$ cat config.mk
export PLATFORM = ihp-sg13g2
export DESIGN_NAME = lcd_seq_ctrl
export DESIGN_NICKNAME = d
export VERILOG_FILES = /design/src/rtl/lcd_seq_ctrl.sv
export SDC_FILE = /design/constraint.sdc
export NUM_CORES = 1
export LEC_CHECK = 0
export ABC_AREA = 1
export BUFFER_PORTS_ARGS = -buffer_cell sg13g2_buf_2
export CORE_ASPECT_RATIO = 1.2
export CORE_MARGIN = 18
export CORE_UTILIZATION = 50
export DETAILED_ROUTE_END_ITERATION = 12
export HOLD_SLACK_MARGIN = 0.02
export PLACE_DENSITY = 0.72
export REMOVE_ABC_BUFFERS = 1
export SETUP_SLACK_MARGIN = 0.3
export SYNTH_ARGS = -nofsm -noshare
export SYNTH_HDL_FRONTEND = slang
export SYNTH_SLANG_ARGS = --single-unit
$ cat constraint.sdc
create_clock -name clk -period 1.9 [get_ports clk]
set_input_delay 0.095 -clock clk [delete_from_list [all_inputs] [get_ports clk]]
set_output_delay 0.095 -clock clk [all_outputs]
set_load 0.05 [all_outputs]
$ cat src/rtl/lcd_seq_ctrl.sv
// LCD command/data sequencer.
// Walks a bank of table entries from index `count` down to 0. For each entry it
// issues a one-cycle write request, waits (bounded) for the write engine to
// finish, optionally settles for POST_DLY cycles, then moves on to the next
// entry. An abort or a write timeout ends the sequence and raises the sticky
// error flag.
module lcd_seq_ctrl #(
  parameter int IDX_W    = 5,
  parameter int POST_DLY = 50,
  parameter int TIMEOUT  = 1000
) (
  input  logic             clk,
  input  logic             rst,
  input  logic             start,
  input  logic             mode,
  input  logic [IDX_W-1:0] count,
  input  logic             abort,
  input  logic             wr_finish,
  output logic             wr_enable,
  output logic [IDX_W-1:0] idx,
  output logic             sel_init,
  output logic             busy,
  output logic             done,
  output logic             error
);

  // Counters hold values up to their parameter, so they never need to wrap.
  localparam int TO_W  = $clog2(TIMEOUT) + 1;
  localparam int DLY_W = $clog2(POST_DLY) + 1;

  // Counters count down to zero; zero marks the last cycle of the phase.
  localparam logic [TO_W-1:0]  TO_LOAD  = TO_W'(TIMEOUT - 1);
  localparam logic [DLY_W-1:0] DLY_LOAD = DLY_W'((POST_DLY > 0) ? (POST_DLY - 1) : 0);

  typedef enum logic [2:0] {
    IDLE  = 3'd0,
    WRITE = 3'd1,
    WAIT  = 3'd2,
    DELAY = 3'd3,
    NEXT  = 3'd4,
    DONE  = 3'd5
  } state_t;

  state_t           state;
  logic [TO_W-1:0]  to_cnt;
  logic [DLY_W-1:0] dly_cnt;

  // Sequencer FSM; wr_enable, busy and done are registered alongside the state
  // so that each one always reflects the state being entered.
  always_ff @(posedge clk or negedge rst) begin
    if (!rst) begin
      state     <= IDLE;
      wr_enable <= 1'b0;
      busy      <= 1'b0;
      done      <= 1'b0;
      error     <= 1'b0;
      idx       <= '0;
      sel_init  <= 1'b0;
      to_cnt    <= '0;
      dly_cnt   <= '0;
    end else begin
      wr_enable <= 1'b0;
      done      <= 1'b0;
      case (state)
        IDLE: begin
          if (start) begin
            state     <= WRITE;
            idx       <= count;
            sel_init  <= mode;
            error     <= 1'b0;
            wr_enable <= 1'b1;
            busy      <= 1'b1;
          end
        end

        DONE: begin
          state <= IDLE;
          busy  <= 1'b0;
        end

        default: begin
          // Abort outranks every other transition in the active states.
          if (abort) begin
            state <= IDLE;
            error <= 1'b1;
            busy  <= 1'b0;
          end else begin
            case (state)
              WRITE: begin
                to_cnt <= TO_LOAD;
                state  <= WAIT;
              end

              WAIT: begin
                // A finish on the last allowed cycle still counts as success.
                if (wr_finish) begin
                  if (POST_DLY == 0) begin
                    state <= NEXT;
                  end else begin
                    dly_cnt <= DLY_LOAD;
                    state   <= DELAY;
                  end
                end else if (to_cnt == '0) begin
                  state <= DONE;
                  error <= 1'b1;
                  done  <= 1'b1;
                end else begin
                  to_cnt <= to_cnt - 1'b1;
                end
              end

              DELAY: begin
                if (dly_cnt == '0) begin
                  state <= NEXT;
                end else begin
                  dly_cnt <= dly_cnt - 1'b1;
                end
              end

              NEXT: begin
                // Index 0 is the final entry; idx is never decremented past it.
                if (idx == '0) begin
                  state <= DONE;
                  done  <= 1'b1;
                end else begin
                  idx       <= idx - 1'b1;
                  state     <= WRITE;
                  wr_enable <= 1'b1;
                end
              end

              default: begin
                state <= IDLE;
                busy  <= 1'b0;
              end
            endcase
          end
        end
      endcase
    end
  end

endmodule

After elaboration in Yosys (flattened, before gate mapping). Cells that the tools add are included.

Bits in read-only memories: 0. Bits in writable memories: 0. Latch bits: 0. Memories: 0. Word-level logic and storage cells: 89. Flip-flop bits (word level): 31. Input port bits: 11. Output and inout port bits: 10.

Shift-type cells: 0. Reduce and logical (&&, ||, !) cells: 18. $mul: 0. Eq/ne operators: 16. Magnitude comparators: 0. Div/mod/pow operators: 0. Multiplexer cells: 40. Add/sub/neg operators: 3. Bitwise logic cells: 3.

Operators with widths (number): $mux W11 (2); $pmux W11 S2 (1); $mux W5 (4); $reduce_and A5 Y1 (4); $mux W3 (6); $mux W1 (17); $mux W7 (2); $pmux W7 S2 (1); $pmux W3 S4 (1); $logic_not A11 Y1 (1); $sub A11 B1 Y11 const B (1); $ne A2 B2 Y1 const B (5); $pmux W5 S2 (1); $pmux W1 S2 (4); $logic_not A7 Y1 (1); $sub A7 B1 Y7 const B (1); $eq A3 B2 Y1 const B (2); $eq A3 B3 Y1 const B (2); $ne A6 B4 Y1 const B (1); $pmux W3 S2 (1); $reduce_bool A2 Y1 (3); $reduce_bool A3 Y1 (2); $logic_not A5 Y1 (1); $ne A5 B3 Y1 const B (1); 11 further kinds (15).

Depth between registers and ports, before layout. Gate-level depths: netlist of run 1.

Depth in word-level cells: 6. Mapped depth: 12. Depth with buffers taken out: 12.

Worst setup path before layout of run 1. OpenSTA, ideal clock, no wires.

Path type: reg-to-reg. From: register to_cnt[0]. To: register to_cnt[9]. Setup time: 0.126 ns. Data arrival time: 1.233 ns. Buffers on the path: 1. Setup slack: 0.540 ns. Period minus slack after synthesis: 1.360 ns. Data required time: 1.774 ns. Stages on the path, launching flop included: 11. Cell sequence: dfrbpq_1 -> nor2_2 -> nand3_1 -> nor3_2 -> nand3_1 -> nor3_2 -> nand3_1 -> nand2_2 -> buf_8 -> nand2_2 -> o21ai_1.

Word-level cells in the longest chain between the ends: 4. Elaborated cells on any way between the ends: 7. Classes of those cells: add/sub (1); eq/ne (1); mux (3); reduce/logical (2).

RTL lines: start, declared (line 45) `logic [TO_W-1:0] to_cnt;`; start signal, assigned (line 108) `to_cnt <= to_cnt - 1'b1;`; $sub A11 B1 Y11 (line 108); $mux W11 (line 103) `end else if (to_cnt == '0) begin`; $mux W11 (line 96) `if (wr_finish) begin`; $pmux W11 S2 (line 88) `case (state)`.

Several ways; a longest one is shown, not always the timed one. The select of a mux whose other input is x is not followed. A chain may end at the register's enable or synchronous reset.

Worst setup path in the final report of run 1.
From: register to_cnt[0]. To: register to_cnt[8].

Same word-level chain as after synthesis.

==> flow_summary.yaml, run 1 <==
cells_and_area:
  drive_above_1_share_pct: 16.2
  fin_cells: 247
  stdcell_area_um2: 3370
  area_growth_pct: 13.6
  fin_nets: 259
  diodes: 0
routing:
  drt_wl_total_um: 4780
  drt-pass1-iter-count: 4
  drt_iter0_drc: 58
  wl_per_cell_um: 19.3
  vias: 1368
  drc: 0
  ant_nets: 0
  via_per_inst: 5.54
sta:
  fin_crit_sh_pct: 76.1
  finClkSkew_ns: 0.00627
  fmax_mhz: 692
  worst_pin_slew_ns: 0.379
  drv_fanout: 0
  relSlewSlack_pct: 84.9
  hold_violations: 0
  rsz0062_at_grt: "no"
  setup_viol: 0
  finalSetupTns_ns: 0
  min_period_ns: 1.45
  slew_viol_final: 0
  whs_ns: 0.0339
yosys:
  syn_area_um2: 2960
  synthFlopType: "dfrbpq_1"
  synth_largest_area_cell: "dfrbpq_1"
  synth.top_cell.area_share_pct: 51.2
  synth_warnings: 1
  synthTopCellsByArea: "dfrbpq_1, nand2_1, o21ai_1"
  syn_inst: 205
  synth-seq-cells: 31
  synth_area_per_cell_um2: 14.5
  synth_cell_type_count: 23
  yosysMostFrequentCell: "nand2_1"
  seq_area_frac_synth_pct: 51.2
  synthTopCellsByCount: "nand2_1, dfrbpq_1, inv_1, o21ai_1, nor2_1"
place:
  hpwl_um: 3700
  dp.cells: 234
  gp_congestion: 0.474
  dpl_cell_area_um2: 3200
  port_buffers: 20
pwr:
  leakagePower_uw: 0.164
  peakVddDrop_v: 0.00871
  power.density_nw_per_um2: 763
  power_uw: 2570
global_routing:
  grt_max_degree: 9
  antenna_found_initial: 0
  track_usage_pct: 5.74
  grt_pass1_wl_um: 7790
  grt_pass1_vias: 1400
  gr-total-overflow: 0
min_path:
  hold_start: "abort"
  hold_class: "input pin to register"
critical_path:
  r2r_start: "to_cnt[0]"
  crit_path_cell_trace: "nor2_2, nand3_1, nor3_2, nand3_1, nor3_2, nand3_1, nand2_2, buf_2, nand2_1, o21ai_1"
  required_ns: 1.99
  cpMaxStageDelayCell: "dfrbpq_1"
  critPathKind: "register to register"
  crit_path_start_kind: "register"
  path_common_cell: "nand3_1"
  critPathMaxFanout: 8
  startpoint: "to_cnt[0]"
  cp-end-kind: "register"
  worst_ep_arrival_time_ns: 1.54
  crit_buf_inv: 1
  cp_slowest_stage_delay_ns: 0.22
  crit_family: "simple AND/OR/NAND/NOR gates"
run_status:
  outcome: "complete, no violations"
cts:
  cts_tree: "built"
  clk_latency_ns: 0.22
  clk_pin_slew_ns: 0.04
  clock_tree.buffer_depth: 2
  root_buffer: "buf_4"
  cts_buffers: 9
  cts-htree-levels: 3
  numClockSinks: 31
  cts_hold_buf: 0
floorplan:
  start_util_pct: 51.2
  die-area_um2: 12800
  die_width_um: 106
  fp.coreArea_um2: 5790
  fp.dieH_um: 120
  ios: 21
  tap_cells: 0
  rows: 22
job:
  cap_violations: 0
power by group:
group          internal (uW)  switching, uW  total, uW
Combinational            304            576        881
Sequential              1250            119       1370
Clock                    174            147        321
Total                   1730            843       2570
state kept, by name, indices dropped and copies added (netlist names):
signal and count:
wr_enable 1, idx 5, state 3, done 1, sel_init 1, to_cnt 11
dly_cnt 7, busy 1, error 1
kinds of logic after synthesis:
family	share of synthesized area, %
and+or+nand+nor	26.6
buffers and inverters	6.73
DFF	51.2
muxes	0.612
AOI/OAI and AO/OA	14.3
xor gates and xnor gates	0.490
placed cells by master (no fill, tap or decap), types with 5 or more instances in the layout:
cell type,count
inv_1,32
nand2_2,5
nand2_1,34
a21oi_1,15
nor3_1,6
nand3_1,9
nand2b_1,5
dfrbpq_1,31
buf_4,9
o21ai_1,25
nor2_1,20
buf_1,12
buf_2,22
worst reg2reg max path: stages (launching register included):
cell and delay [ns]:
dfrbpq_1 0.22, nor2_2 0.08, nand3_1 0.15, nor3_2 0.14, nand3_1 0.15, nor3_2 0.13
nand3_1 0.14, nand2_2 0.08, buf_2 0.13, nand2_1 0.06, o21ai_1 0.04
cell type report:
class / instances / area, um2
repair buffers: 34 / 287
flip-flops and latches: 31 / 1520
clock inverters: 1 / 5.44
clock buffers: 9 / 131
fillers: 327 / 2420
multi-input cells: 141 / 1260
inverters: 31 / 169
through the flow:
step / util (%) / setup slack [ns]
final: 58.2 / 0.455
after global routing: 58.2 / 0.299
after CTS: 57.7 / 0.368
after detailed placement: 55.2 / 0.318
after global placement: 55.2 / 0.383
after floorplan: - / 0.540
worst paths after layout:
path | end | slack, ns | depth (start not counted)
min in group asynchronous | to_cnt[5] | 0.13 | 1
hold / removal | done | 0.03 | 2
setup reg to reg | to_cnt[8] | 0.45 | 10
hold reg to reg | dly_cnt[6] | 0.28 | 2
setup / recovery | to_cnt[8] | 0.45 | 10
max in group asynchronous | dly_cnt[6] | 1.28 | 3
per-layer routing:
| metal | global-route usage (%) | vias to the layer above | wire [um] |
|---|---|---|---|
| Metal1 | - | 778 | - |
| Metal2 | 14.2 | 570 | 2650 |
| Metal3 | 9.33 | 20 | 2060 |
| Metal4 | 0 | 0 | 71 |
| Metal5 | 0 | - | 0 |
what timing repair did:
action / CTS / global route
pin swaps: 1 / 0
setup buffers: 1 / 2
resized for setup: 0 / 5
endpoints found under the hold margin: 0 / 0
endpoints found under the setup margin: 2 / 12
(Power assumes the default switching activity.)
==> inputs of run 2 (changes only) <==
- clock period: 1.9 -> 1.4 ns (I/O delays scaled with it)
==> run 2 against run 1 <==
  * Register-to-register slack worse by 0.32 ns
  * First-iteration DRC count up 88%
  * Setup slack worse by 0.32 ns
  * Routed wire length up 17%
  * Critical endpoint is now to_cnt[7]
==> flow_summary.yaml, run 2 (synthesized netlist as in run 1, its figures left out) <==
min_path:
  hold_depth: 2
  hold_end: "sel_init"
  hold_class: "input pin to register"
  hold_start: "mode"
floorplan:
  start_util_pct: 51.2
  die_width_um: 106
  rows: 22
  die-area_um2: 12800
  fp.dieH_um: 120
  tap_cells: 0
  ios: 21
  fp.coreArea_um2: 5790
critical_path:
  r2r_end: "to_cnt[7]"
  required_ns: 1.49
  critPathMaxFanout: 8
  reg2regPathDepth: 10
  worst_ep_arrival_time_ns: 1.35
  critPathKind: "register to register"
  r2r_start: "to_cnt[1]"
  cp-end-kind: "register"
  ff2ff_setup_slack_ns: 0.14
  crit_path_start_kind: "register"
place:
  dpl_cell_area_um2: 3260
  port_buffers: 20
  gp_congestion: 0.476
  place_ws_ns: 0.0250
  hpwl_um: 3690
routing:
  wl_metal2_um: 3180
  wl_metal3_um: 2110
  drc: 0
  ant_nets: 0
  drt_wl_total_um: 5570
  vias: 1577
  drt_iter0_drc: 109
  via_per_inst: 5.44
  wl_per_cell_um: 19.2
  dr_wl_metal4_um: 279
  drt-pass1-iter-count: 4
sta:
  fin_crit_sh_pct: 90.1
  hold_violations: 0
  min_period_ns: 1.26
  setup_viol: 0
  drv_fanout: 0
  slew_viol_final: 0
  finalSetupTns_ns: 0
  worst_pin_slew_ns: 0.216
  fmax_mhz: 793
  fin_ws_ns: 0.139
  relSlewSlack_pct: 91.4
  finClkSkew_ns: 0.00746
  rsz0062_at_grt: "yes"
cts:
  cts-htree-levels: 3
  cts_buffers: 9
  numClockSinks: 31
  clock_tree.buffer_depth: 2
  clk_pin_slew_ns: 0.04
  clk_latency_ns: 0.22
  cts_tree: "built"
  root_buffer: "buf_4"
pwr:
  leakagePower_uw: 0.137
  peakVddDrop_v: 0.00837
  power.density_nw_per_um2: 1000
cells_and_area:
  final_common_cell: "buf_1"
  stdcell_area_um2: 3980
  drive_above_1_share_pct: 37.6
  top_regs: "to_cnt x11, dly_cnt x7, idx x5"
  diodes: 0
  fill_cells: 297
  area_growth_pct: 34.1
  top_register: "to_cnt"
  layout_common_cells: "buf_1, buf_2, o21ai_1, inv_1, nand2_1"
  largest_reg_flops: 11
  fin_nets: 302
global_routing:
  antenna_found_initial: 0
  grt_pass1_vias: 1521
  gr-total-overflow: 0
  grt_pass1_wl_um: 8610
  track_usage_pct: 6.25
  grt_max_degree: 9
job:
  cap_violations: 0
run_status:
  outcome: "complete, no violations"
==> run 2: layer usage <==
layer | GRT usage [%] | share of wire (%) | vias up
Metal5 | 0 | 0 | -
Metal4 | 0 | 5.0 | 0
Metal3 | 9.33 | 38 | 41
Metal2 | 16.5 | 57 | 669
Metal1 | - | - | 867
==> run 2: worst max path at each step <==
stage	start	to	slack, ns	depth (start not counted)
2_1_floorplan	to_cnt[0]	to_cnt[2]	0.04	9
3_3_place_gp	dly_cnt[0]	dly_cnt[2]	0.04	11
3_5_place_dp	dly_cnt[0]	dly_cnt[2]	0.02	11
4_1_cts	to_cnt[0]	to_cnt[8]	0.14	10
5_1_grt	to_cnt[1]	to_cnt[8]	0.04	10
6_report	to_cnt[1]	to_cnt[7]	0.14	10
==> run 2: power by group <==
part	switching (uW)	internal (uW)
Clock	216	237
Sequential	173	1720
Combinational	978	668
==> run 2: metrics by stage <==
stage,power [uW],hold slack [ns],instances,utilization (%)
floorplan,2720,0.123,203,-
global placement,3050,0.245,242,56.3
detailed placement,3070,0.244,242,56.3
CTS,3750,0.0282,276,64.2
global route,4240,0.0286,290,68.7
finish,3990,0.0413,290,68.7
==> run 2: timing repair <==
action,in CTS,in global routing
pin swaps,6,22
endpoints found under the setup margin,27,29
hold buffers,1,0
setup buffers,23,14
endpoints found under the hold margin,2,0
gates resized for setup,35,44
==> run 2: critical path, cell delays in order (launching register included) <==
cell      delay (ns)
dfrbpq_2        0.19
nor2_2          0.06
nand3_1         0.12
nor3_2          0.12
nand3_1         0.13
nor3_2          0.12
nand3_1         0.12
nand2_2         0.09
buf_8           0.10
nand2_1         0.05
o21ai_1         0.04
==> run 2: layout make-up <==
class | instances | area (um2) | area share (%)
clock buffer | 9 | 131 | 3.28
timing repair buffer | 77 | 682 | 17.2
sequential | 31 | 1540 | 38.7
multi-input combinational | 141 | 1430 | 35.9
inverter | 31 | 191 | 4.79
clock inverter | 1 | 5.44 | 0.137
